===== config.mk =====
export PLATFORM = asap7
export DESIGN_NAME = mul_approx_pipe
export DESIGN_NICKNAME = d
export VERILOG_FILES = /design/src/rtl/mul_approx_pipe.sv
export SDC_FILE = /design/constraint.sdc
export NUM_CORES = 1
export LEC_CHECK = 0
export BUFFER_PORTS_ARGS = -buffer_cell BUFx2_ASAP7_75t_R
export CAP_MARGIN = 20
export CORE_UTILIZATION = 62
export CORNER = BC
export DETAILED_ROUTE_END_ITERATION = 16
export PLACE_DENSITY = 0.92
export SLEW_MARGIN = 20
export SYNTH_ARGS = -nofsm -noshare
export SYNTH_HDL_FRONTEND = slang
export SYNTH_SLANG_ARGS = --single-unit

===== constraint.sdc =====
# times in ps, capacitances in fF
create_clock -name clk -period 1120 [get_ports clk]
set_input_delay 56 -clock clk [delete_from_list [all_inputs] [get_ports clk]]
set_output_delay 56 -clock clk [all_outputs]
set_load 3 [all_outputs]

===== src/rtl/mul_approx_pipe.sv =====
// ---------------------------------------------------------------------------
// mul_approx_pipe
//
// Pipelined unsigned approximate multiplier with valid/ready handshakes on
// both sides and bubble-collapsing pipeline registers.
//
// In approximate mode every partial-product bit A[i]&B[j] whose column i+j is
// below TRUNC is dropped before summation (broken-array multiplier), so the
// low TRUNC bits of the result are always zero. Setting in_exact for a
// transaction selects the full product A*B instead.
//
// Optional feature (compile-time macro MUL_APPROX_COMP_EN):
//   When defined, approximate results get the constant bias 1<<(TRUNC-1)
//   added (no bias when TRUNC=0), saturating at 2^(2*WIDTH)-1. This recentres
//   the truncation error around zero. Exact results are never biased.
//   When undefined, the approximate result is the plain truncated sum.
//
// Parameters:
//   WIDTH   operand width (>=2); product is 2*WIDTH bits
//   TRUNC   number of low partial-product columns dropped in approx mode
//   STAGES  number of pipeline register stages (>=1); accept-to-output
//           latency is exactly STAGES cycles when not back-pressured
//
// Ports:
//   clk        clock, all state updates on the rising edge
//   rst        asynchronous reset, active-high; empties the pipeline
//   in_valid   operand pair valid
//   in_ready   pipeline can accept an operand pair this cycle
//   in_exact   1 = exact product for this transaction, 0 = approximate
//   A, B       unsigned operands, sampled only on in_valid && in_ready
//   out_valid  O holds a valid result
//   out_ready  consumer accepts O this cycle
//   O          product, 2*WIDTH bits, held stable while stalled
// ---------------------------------------------------------------------------
module mul_approx_pipe #(
  parameter int WIDTH  = 8,
  parameter int TRUNC  = 4,
  parameter int STAGES = 2
) (
  input  logic                 clk,
  input  logic                 rst,
  input  logic                 in_valid,
  output logic                 in_ready,
  input  logic                 in_exact,
  input  logic [WIDTH-1:0]     A,
  input  logic [WIDTH-1:0]     B,
  output logic                 out_valid,
  input  logic                 out_ready,
  output logic [2*WIDTH-1:0]   O
);

  localparam int PW = 2 * WIDTH;

  // Columns at or above TRUNC survive in approximate mode. Masking each
  // shifted row with this is the same as dropping every A[i]&B[j] with
  // i+j < TRUNC, because a row bit at position p is exactly the term with
  // i+j = p.
  localparam logic [PW-1:0] KEEP_MASK = {PW{1'b1}} << TRUNC;

`ifdef MUL_APPROX_COMP_EN
  // Half an LSB of the first kept column; zero when nothing is truncated.
  localparam logic [PW:0] BIAS =
    (TRUNC > 0) ? ((PW + 1)'(1) << ((TRUNC > 0) ? (TRUNC - 1) : 0)) : '0;
`endif

  logic [PW-1:0] col_mask;
  logic [PW-1:0] pp_sum;
  logic [PW-1:0] product;
`ifdef MUL_APPROX_COMP_EN
  logic [PW:0]   biased;
`endif

  logic [STAGES-1:0] valid_q;
  logic [PW-1:0]     data_q [STAGES];
  logic [STAGES-1:0] stage_load;
  logic              downstream_free;

  // Product generation for the operand pair at the input. Each multiplicand
  // bit selects one shifted copy of B; rows are masked down to the kept
  // columns before accumulation. The accumulated value can never exceed
  // A*B, so the 2*WIDTH-bit sum cannot wrap.
  always_comb begin
    col_mask = in_exact ? {PW{1'b1}} : KEEP_MASK;
    pp_sum   = '0;
    for (int i = 0; i < WIDTH; i++) begin
      if (A[i]) begin
        pp_sum = pp_sum + (({{WIDTH{1'b0}}, B} << i) & col_mask);
      end
    end
`ifdef MUL_APPROX_COMP_EN
    biased  = {1'b0, pp_sum} + (in_exact ? {(PW + 1){1'b0}} : BIAS);
    product = biased[PW] ? {PW{1'b1}} : biased[PW-1:0];
`else
    product = pp_sum;
`endif
  end

  // Load enables, resolved from the output back towards the input. A stage
  // may load if it is empty or if everything downstream of it will move this
  // cycle; the running flag carries "some slot further on frees up" so that
  // an empty stage absorbs data even when the output is stalled.
  always_comb begin
    downstream_free = out_ready;
    stage_load      = '0;
    for (int k = STAGES - 1; k >= 0; k--) begin
      downstream_free = downstream_free || !valid_q[k];
      stage_load[k]   = downstream_free;
    end
  end

  assign in_ready  = stage_load[0];
  assign out_valid = valid_q[STAGES-1];
  assign O         = data_q[STAGES-1];

  // Pipeline registers. Data is only overwritten when a valid item arrives,
  // so a stalled last stage keeps O stable and bubbles do not disturb data.
  // Reset empties every stage and clears all data so O reads zero at once.
  always_ff @(posedge clk or posedge rst) begin
    if (rst) begin
      valid_q <= '0;
      for (int k = 0; k < STAGES; k++) begin
        data_q[k] <= '0;
      end
    end else begin
      if (stage_load[0]) begin
        valid_q[0] <= in_valid;
        if (in_valid) begin
          data_q[0] <= product;
        end
      end
      for (int k = 1; k < STAGES; k++) begin
        if (stage_load[k]) begin
          valid_q[k] <= valid_q[k-1];
          if (valid_q[k-1]) begin
            data_q[k] <= data_q[k-1];
          end
        end
      end
    end
  end

endmodule


==> results of run 1 <==
-- kinds of logic after synthesis --
group,synth area share
AOI/OAI and AO/OA,0.2797
xor gates and xnor gates,0.04241
adders and majority gates,0.1080
buffers and inverters,0.1266
DFF,0.2005
other,0.0006804
and+or+nand+nor,0.2422
-- per-layer routing --
layer	share of wire	GRT usage	wire length [um]
M2	0.34	0.2039	364
M5	0.023	0.01824	25
M6	0	0	0
M3	0.55	0.2048	589
M7	0	0	0
M4	0.088	0.01604	95
-- worst paths after layout --
check                           start          to  slack, ps  cells past startpoint
max in group asynchronous         rst  data_q[31]       1022                      2
min                         out_ready  valid_q[1]         26                      2
min in group asynchronous         rst        O[3]         69                      2
max reg2reg                valid_q[0]  data_q[26]        909                      4
max                              B[3]  data_q[29]         73                     42
min reg2reg                data_q[18]  data_q[18]         40                      1
-- worst max-delay path, delay by kind of cell --
kind                       cells  cell delay [ps]
xor gates and xnor gates       2               54
adders and majority gates     14              456
and+or+nand+nor                6              128
AOI/OAI and AO/OA             12              244
buffers and inverters          8              132
-- cell type report --
cell class                      instances  area (um2)
Timing Repair Buffer                   39       2.858
Tie cell                               34       1.487
Inverter                               75       3.310
Clock buffer                            6      0.5395
Sequential cell                        34       12.89
Fill cell                             543       34.96
Tap cell                               74       2.158
Multi-Input combinational cell        374       43.22
-- state kept, by name (all words and copies together), names as in the netlist --
| register | cells |
|---|---|
| O | 16 |
| valid_q | 2 |
| data_q | 16 |
-- stage by stage --
step | setup slack [ps] | std cells | hold WS (ps) | power, mW | utilization
2_1_floorplan | 133.5 | 569 | 38.17 | 0.2657 | -
3_3_place_gp | 62.21 | 630 | 39.16 | 0.2725 | 0.6499
3_5_place_dp | 37.84 | 630 | 40.06 | 0.2773 | 0.6499
4_1_cts | 75.11 | 636 | 25.89 | 0.2997 | 0.6553
5_1_grt | 32.77 | 636 | 25.03 | 0.3113 | 0.6553
6_report | 72.92 | 636 | 26.13 | 0.2991 | 0.6553
-- placed cells by master (no fill, tap or decap), types with 3 or more instances in the layout --
master,n
NOR2x1,21
OA31x2,5
OAI21x1,19
DFFASRHQNx1,34
AND2x2,24
OA211x2,14
NAND2x1,47
XOR2x2,4
AND3x1,28
AO32x1,5
OA21x2,43
BUFx2,43
OR2x2,14
AO211x2,3
OR4x1,3
XNOR2x2,13
AOI21x1,9
AO21x1,36
AOI211x1,7
TIEHIx1,34
AND4x1,8
OR3x1,16
AND5x1,4
INVx1,73
FAx1,34
-- power by group through the flow --
stage	sequential [mW]	clock (mW)	combinational (mW)
global route	0.0735	0.0247	0.213
detailed placement	0.0740	0	0.203
global placement	0.0735	0	0.199
floorplan	0.0726	0	0.193
finish	0.0726	0.0233	0.203
CTS	0.0727	0.0234	0.204
==> results.json, run 1 <==
{
  "syn2layout_area_growth_pct": 3.380,
  "vias": 4479,
  "drtPass1Iterations": 4,
  "finalClockSkew_ps": 2.387,
  "synthArstFlopShare": 1.000,
  "syn_inst": 536,
  "clk_pin_slew_ps": 20,
  "grt_pass1_vias": 4322,
  "h-tree-depth": 2,
  "final_nets": 618,
  "worst_slew_pin_slew_ps": 197.9,
  "row_count": 37,
  "critPathMaxFanout": 16,
  "antenna_left": 0,
  "ios": 39,
  "design_area_um2": 66.46,
  "arrival_ps": 1079,
  "yosys_most_used_dff": "DFFASRHQNx1",
  "finalHoldViolCount": 0,
  "die_area_um2": 148.4,
  "synth-seq-cells": 34,
  "finalSetupViolCount": 0,
  "die_x_um": 12.18,
  "syn_area_per_cell_um2": 0.1199,
  "num_antenna_cells": 0,
  "viasPerCell": 7.042,
  "yosys.cell_count.top_type": "INVx1",
  "cts-resized-gates": 0,
  "vdd_drop_max_mv": 1.955,
  "routedWlPerCell_um": 1.689,
  "ys_top_cells_by_area": "DFFASRHQNx1 20%, FAx1 11%, OA21x2 6.8%, NAND2x1 6.4%, INVx1 5.0%",
  "p_sw_mw": 0.1305,
  "drt_iter0_drc": 94,
  "min_period_ps": 1047,
  "fin_crit_sh": 0.9349,
  "required_ps": 1152,
  "portBuffers": 38,
  "cts_max_path_buffers": 2,
  "coreArea_um2": 101.4,
  "cts_setup_buffers": 0,
  "p_int_mw": 0.1685,
  "yosysWarnings": 1,
  "rsz0062_at_grt": "false",
  "fmax_ghz": 0.9550,
  "cts_tree": "done",
  "ys_top_cells_by_count": "73 x INVx1, 47 x NAND2x1, 43 x OA21x2",
  "worst_setup_path_start_kind": "input pin",
  "critPathKind": "input pin to flop",
  "hpwl_um": 876.6,
  "max_cap_violations": 0,
  "crit_top_cell": "FAx1",
  "power_frac_seq": 0.243,
  "die_h_um": 12.18,
  "ys_types": 44,
  "cp-end-kind": "flop",
  "grt_pass1_wl_um": 1892,
  "status": "completed",
  "grtUsageTotal": 0.09163,
  "comb_power_share": 0.679,
  "slowest_delay_ps": 52,
  "initial_core_util": 0.6338,
  "overflow": 0,
  "finalSetupTns_ps": 0,
  "cpMaxStageDelayCell": "FAx1",
  "cts_num_sinks": 34,
  "cts_root_buf": "BUFx2",
  "drive_above_1_share": 0.3114,
  "synth_area_leader_cell": "DFFASRHQNx1",
  "wl_um": 1074,
  "hp-class": "input pin to flop",
  "finalWeightedCongestion": 0.5627,
  "maxSlewViolCount": 0,
  "cts-buffers-inserted": 5,
  "synth_area_um2": 64.28,
  "route.detailed.drc": 0,
  "relSlewSlack": 0.3817,
  "power-per-cell-area_nw_per_um2": 4501,
  "p_leak_nw": 38.10,
  "hold_buffers": 0,
  "clock_latency_ps": 36,
  "placed_area_um2": 65.92,
  "clkPwrFrac": 0.078,
  "seq_area_frac_synth": 0.2005,
  "synth_top_area_frac": 0.2005,
  "switching_share": 0.4364,
  "grt_max_degree": 35
}
No activity file was read; power rests on OpenSTA's default activity.
==> run 2: changes to the inputs <==
--- a/config.mk
+++ b/config.mk
@@ -7,10 +7,11 @@
 export LEC_CHECK = 0
 export BUFFER_PORTS_ARGS = -buffer_cell BUFx2_ASAP7_75t_R
 export CAP_MARGIN = 20
-export CORE_UTILIZATION = 62
+export CORE_UTILIZATION = 63
 export CORNER = BC
+export CTS_BUF_LIST = BUFx4_ASAP7_75t_R BUFx8_ASAP7_75t_R
 export DETAILED_ROUTE_END_ITERATION = 16
-export PLACE_DENSITY = 0.92
+export PLACE_DENSITY = 0.93
 export SLEW_MARGIN = 20
 export SYNTH_ARGS = -nofsm -noshare
 export SYNTH_HDL_FRONTEND = slang
==> constraint.sdc (replaced) <==
# times in ps, capacitances in fF
create_clock -name clk -period 980 [get_ports clk]
set_input_delay 49 -clock clk [delete_from_list [all_inputs] [get_ports clk]]
set_output_delay 49 -clock clk [all_outputs]
set_load 3 [all_outputs]
==> run 2 against run 1 <==
Effect of this change: sequential share of layout area is 0.58 points lower; wire length is 6.4% higher; clock power is 46% higher.
==> results.json, run 2 (same netlist as run 1, synthesis figures left out) <==
{
  "cts-buffers-inserted": 5,
  "finalWeightedCongestion": 0.5477,
  "critPathMaxFanout": 7,
  "viasPerCell": 7.161,
  "coreArea_um2": 100.3,
  "finalSetupViolCount": 0,
  "required_ps": 1016,
  "status": "completed",
  "finalHoldViolCount": 0,
  "comb_power_share": 0.672,
  "finalSetupTns_ps": 0,
  "grt_pass1_wl_um": 1914,
  "p_int_mw": 0.2037,
  "die_x_um": 12.10,
  "hp-class": "input pin to flop",
  "hpwl_um": 936.2,
  "fillers": 486,
  "route.detailed.drc": 0,
  "wl_um": 1143,
  "grt_pass1_vias": 4413,
  "portBuffers": 38,
  "drive_above_1_share": 0.3425,
  "min_period_ps": 949.0,
  "num_antenna_cells": 0,
  "final_common_cell": "INVx1",
  "p_sw_mw": 0.1537,
  "critPathKind": "input pin to flop",
  "vias": 4712,
  "wl_m3_um": 651,
  "cp-end-kind": "flop",
  "wl_m4_um": 115,
  "drt_iter0_drc": 72,
  "worst_slew_pin_slew_ps": 199.0,
  "drt-m2-wl_um": 352,
  "slowest_delay_ps": 49,
  "ios": 39,
  "row_count": 37,
  "power-per-cell-area_nw_per_um2": 5218,
  "h-tree-depth": 2,
  "regArea_um2": 12.89,
  "max_cap_violations": 0,
  "maxSlewViolCount": 0,
  "grtUsageTotal": 0.09531,
  "arrival_ps": 985,
  "power_frac_seq": 0.233,
  "die_area_um2": 146.4,
  "r2r_slack_ps": 769,
  "place_ws_ps": -6.003,
  "critPathLaunch": "B[1]",
  "clock_latency_ps": 40,
  "fin_cells": 658,
  "initial_core_util": 0.6407,
  "final_nets": 638,
  "utilization": 0.6828,
  "worst_setup_path_start_kind": "input pin",
  "r2r_end": "O[7]",
  "overflow": 0,
  "ff2ff_path_depth": 4,
  "routedWlPerCell_um": 1.737,
  "cts_max_path_buffers": 2,
  "clk_pin_slew_ps": 15,
  "multi_input_area_um2": 43.22,
  "finalWorstSetupSlack_ps": 31.02,
  "fin_crit_sh": 0.9683,
  "clkPwrFrac": 0.095,
  "switching_share": 0.4300,
  "final_cell_mix": "70 x INVx1, 47 x NAND2x1, 43 x OA21x2",
  "hold_buffers": 0,
  "antenna_left": 0,
  "cpMaxStageDelayCell": "FAx1",
  "fmax_ghz": 1.054,
  "power_mw": 0.3575,
  "p_leak_nw": 39.86,
  "vdd_drop_max_mv": 2.717,
  "die_h_um": 12.10,
  "dp_cells": 642,
  "grt_max_degree": 35,
  "relSlewSlack": 0.3780,
  "cts_tree": "done",
  "syn2layout_area_growth_pct": 6.578,
  "cts_root_buf": "BUFx4",
  "drtPass1Iterations": 4,
  "crit_path_end": "data_q[29]",
  "r2r_start": "valid_q[1]",
  "crit_top_cell": "FAx1",
  "finalClockSkew_ps": 2.064,
  "cts_num_sinks": 34
}
[run 2: cell count changes in the layout (fill, tap and decap cells not counted)]
cell,change
BUFx8,-1
BUFx3,+20
INVx1,-3
INVx3,+2
BUFx4,+7
INVx2,+2
BUFx2,-5
[run 2: repair_timing]
item / in CTS / in global routing
gates resized for setup: 0 / 4
setup buffers: 0 / 8
endpoints found under the hold margin: 0 / 0
endpoints found under the setup margin: 0 / 1
[run 2: critical path: cells and delay by family]
family                   cells  cell delay, ps
adder cells (fa/ha/maj)     15             432
AO/OA/AOI/OAI               10             196
buffers and inverters        9             129
AND/OR/NAND/NOR              6             125
XOR/XNOR                     2              50
[run 2: metal layers]
metal  share of wire  vias up  track usage
M7                 0        -            0
M6                 0        0            0
M5             0.021        0      0.01873
M4              0.10       30      0.01486
M3              0.57      324       0.2284
M2              0.31     2596       0.1945
M1                 -     1762            -
[run 2: worst min-delay path by stage]
stage,slack [ps],cells after the start,end,from
global placement,39,1,data_q[18],data_q[18]
global route,15,2,valid_q[1],out_ready
detailed placement,40,1,data_q[24],data_q[24]
finish,16,2,valid_q[1],out_ready
CTS,15,2,valid_q[1],out_ready
floorplan,38,1,data_q[18],data_q[18]
[run 2: cell type report]
type	count	share of cell area
multi-input cells	374	0.6308
flip-flops and latches	34	0.1881
repair buffers	59	0.06725
inverters	75	0.04916
well taps	74	0.03150
tie cells	34	0.02171
clock buffers	7	0.01043
clock inverters	1	0.001064
[run 2: power groups by stage]
stage,combinational [mW],clock [mW],sequential [mW]
after floorplan,0.221,0,0.0830
after global placement,0.229,0,0.0840
after detailed placement,0.235,0,0.0844
after CTS,0.236,0.0342,0.0832
after global routing,0.251,0.0355,0.0842
final,0.240,0.0340,0.0831
[run 2: stage by stage]
stage / hold slack, ps / cell area (um2)
after global placement: 39.42 / 66.97
after CTS: 15.28 / 67.75
after detailed placement: 40.25 / 66.97
final: 15.81 / 68.51
after floorplan: 38.17 / 65.73
after global routing: 14.71 / 68.51
==> run 3: changes to the inputs <==
--- a/config.mk
+++ b/config.mk
@@ -7,7 +7,9 @@
 export LEC_CHECK = 0
 export BUFFER_PORTS_ARGS = -buffer_cell BUFx2_ASAP7_75t_R
 export CAP_MARGIN = 20
-export CORE_UTILIZATION = 63
+export CELL_PAD_IN_SITES_DETAIL_PLACEMENT = 1
+export CELL_PAD_IN_SITES_GLOBAL_PLACEMENT = 2
+export CORE_UTILIZATION = 41
 export CORNER = BC
 export CTS_BUF_LIST = BUFx4_ASAP7_75t_R BUFx8_ASAP7_75t_R
 export DETAILED_ROUTE_END_ITERATION = 16
==> run 3 against run 2 <==
Effect of this change: sequential power decreased by 0.5%; largest cell class unchanged; sequential cell count unchanged; design area increased by 0.13%; clock-buffer cell count unchanged; critical endpoint unchanged; sequential share of layout area about the same; combinational power decreased by 2%; via count decreased by 3.7%; worst setup slack improved by 8.5 ps; critical path type unchanged; clock power increased by 6.5%; critical path depth increased by 2.
==> results.json, run 3 (same netlist as run 1, synthesis figures left out) <==
{
  "maxSlewViolCount": 0,
  "ios": 39,
  "place_ws_ps": -2.971,
  "fin_cells": 671,
  "slowest_delay_ps": 49,
  "cpMaxStageDelayCell": "FAx1",
  "cts_num_sinks": 34,
  "hold_buffers": 0,
  "relSlewSlack": 0.3725,
  "worst_slew_pin_slew_ps": 200.8,
  "finalWorstSetupSlack_ps": 39.52,
  "p_sw_mw": 0.1507,
  "r2r_end": "data_q[26]",
  "drt_iter0_drc": 138,
  "drtPass1Iterations": 4,
  "finalHoldViolCount": 0,
  "cts_root_buf": "BUFx4",
  "cts_max_path_buffers": 2,
  "cts_setup_buffers": 0,
  "antenna_left": 0,
  "fin_crit_sh": 0.9597,
  "power-per-cell-area_nw_per_um2": 5155,
  "vias": 4539,
  "design_area_um2": 68.60,
  "final_cell_mix": "73 x INVx1, 47 x NAND2x1, 43 x OA21x2",
  "die_h_um": 14.52,
  "drive_above_1_share": 0.3316,
  "p_int_mw": 0.2028,
  "finalSetupTns_ps": 0,
  "initial_core_util": 0.4149,
  "status": "completed",
  "finalSetupViolCount": 0,
  "arrival_ps": 977,
  "portBuffers": 38,
  "route.detailed.drc": 0,
  "critPathMaxFanout": 6,
  "min_period_ps": 940.5,
  "clkPwrFrac": 0.102,
  "die_area_um2": 210.9,
  "overflow": 0,
  "h-tree-depth": 2,
  "required_ps": 1017,
  "row_count": 46,
  "r2r_slack_ps": 771,
  "worst_setup_path_start_kind": "input pin",
  "dp_cells": 663,
  "syn2layout_area_growth_pct": 6.714,
  "cts_tree": "done",
  "utilization": 0.4428,
  "cts-resized-gates": 0,
  "hpwl_um": 999.4,
  "ff2ff_path_depth": 4,
  "final_nets": 633,
  "coreArea_um2": 154.9,
  "routedWlPerCell_um": 1.787,
  "holdPathEnd": "valid_q[1]",
  "finalClockSkew_ps": 1.792,
  "finalWeightedCongestion": 0.5412,
  "crit_top_cell": "FAx1",
  "cp-end-kind": "flop",
  "grt_pass1_vias": 4532,
  "wl_um": 1199,
  "fmax_ghz": 1.063,
  "power_mw": 0.3536,
  "grtUsageTotal": 0.07180,
  "num_antenna_cells": 0,
  "final_common_cell": "INVx1",
  "power_frac_seq": 0.234,
  "comb_power_share": 0.664,
  "grt_pass1_wl_um": 2052,
  "placed_area_um2": 67.75,
  "p_leak_nw": 39.40,
  "worst_hold_startpoint": "out_ready",
  "switching_share": 0.4263,
  "hp-class": "input pin to flop",
  "rsz0062_at_grt": "false",
  "cts-buffers-inserted": 5,
  "grt_max_degree": 35,
  "hold_path_depth": 2,
  "die_x_um": 14.52,
  "viasPerCell": 6.765,
  "max_cap_violations": 0,
  "r2r_start": "valid_q[0]",
  "vdd_drop_max_mv": 1.273,
  "clk_pin_slew_ps": 15,
  "critPathKind": "input pin to flop",
  "clock_latency_ps": 40,
  "fin_hold_ws_ps": 16.06
}
run 3: worst max path at each step:
stage / startpoint / endpoint / slack (ps) / depth (start not counted)
final: B[1] / data_q[29] / 40 / 44
after global routing: B[1] / data_q[29] / 2 / 44
after CTS: B[1] / data_q[29] / 39 / 44
after detailed placement: B[1] / data_q[29] / -3 / 44
after global placement: B[1] / data_q[29] / 17 / 44
after floorplan: B[3] / data_q[29] / 0.4 / 44
run 3: area by class of cell:
class	count	area, um2
Multi-Input combinational cell	374	43.22
Fill cell	1050	86.33
Clock inverter	1	0.05832
Tap cell	92	2.683
Clock buffer	7	0.7873
Tie cell	34	1.487
Sequential cell	34	12.89
Timing Repair Buffer	54	4.170
Inverter	75	3.310
run 3: power by group through the flow:
stage | clock network, mW | registers, mW | logic, mW
floorplan | 0 | 0.0830 | 0.221
global placement | 0 | 0.0840 | 0.232
detailed placement | 0 | 0.0843 | 0.236
CTS | 0.0366 | 0.0830 | 0.236
global route | 0.0381 | 0.0839 | 0.247
finish | 0.0362 | 0.0827 | 0.235
run 3: worst max-delay path: cells and delay by family:
family                   cells  cell delay [ps]
AO/OA/AOI/OAI               11              212
adder cells (fa/ha/maj)     16              434
AND/OR/NAND/NOR              5              112
buffers and inverters       12              165
run 3: layer usage:
layer	part of all wire	wire length [um]	up-vias	global-route usage
M1	-	-	1752	-
M4	0.058	69	25	0.01408
M6	0	0	0	0
M3	0.53	636	155	0.1617
M5	0.022	26	0	0.01507
M2	0.39	467	2607	0.1538
M7	0	0	-	0
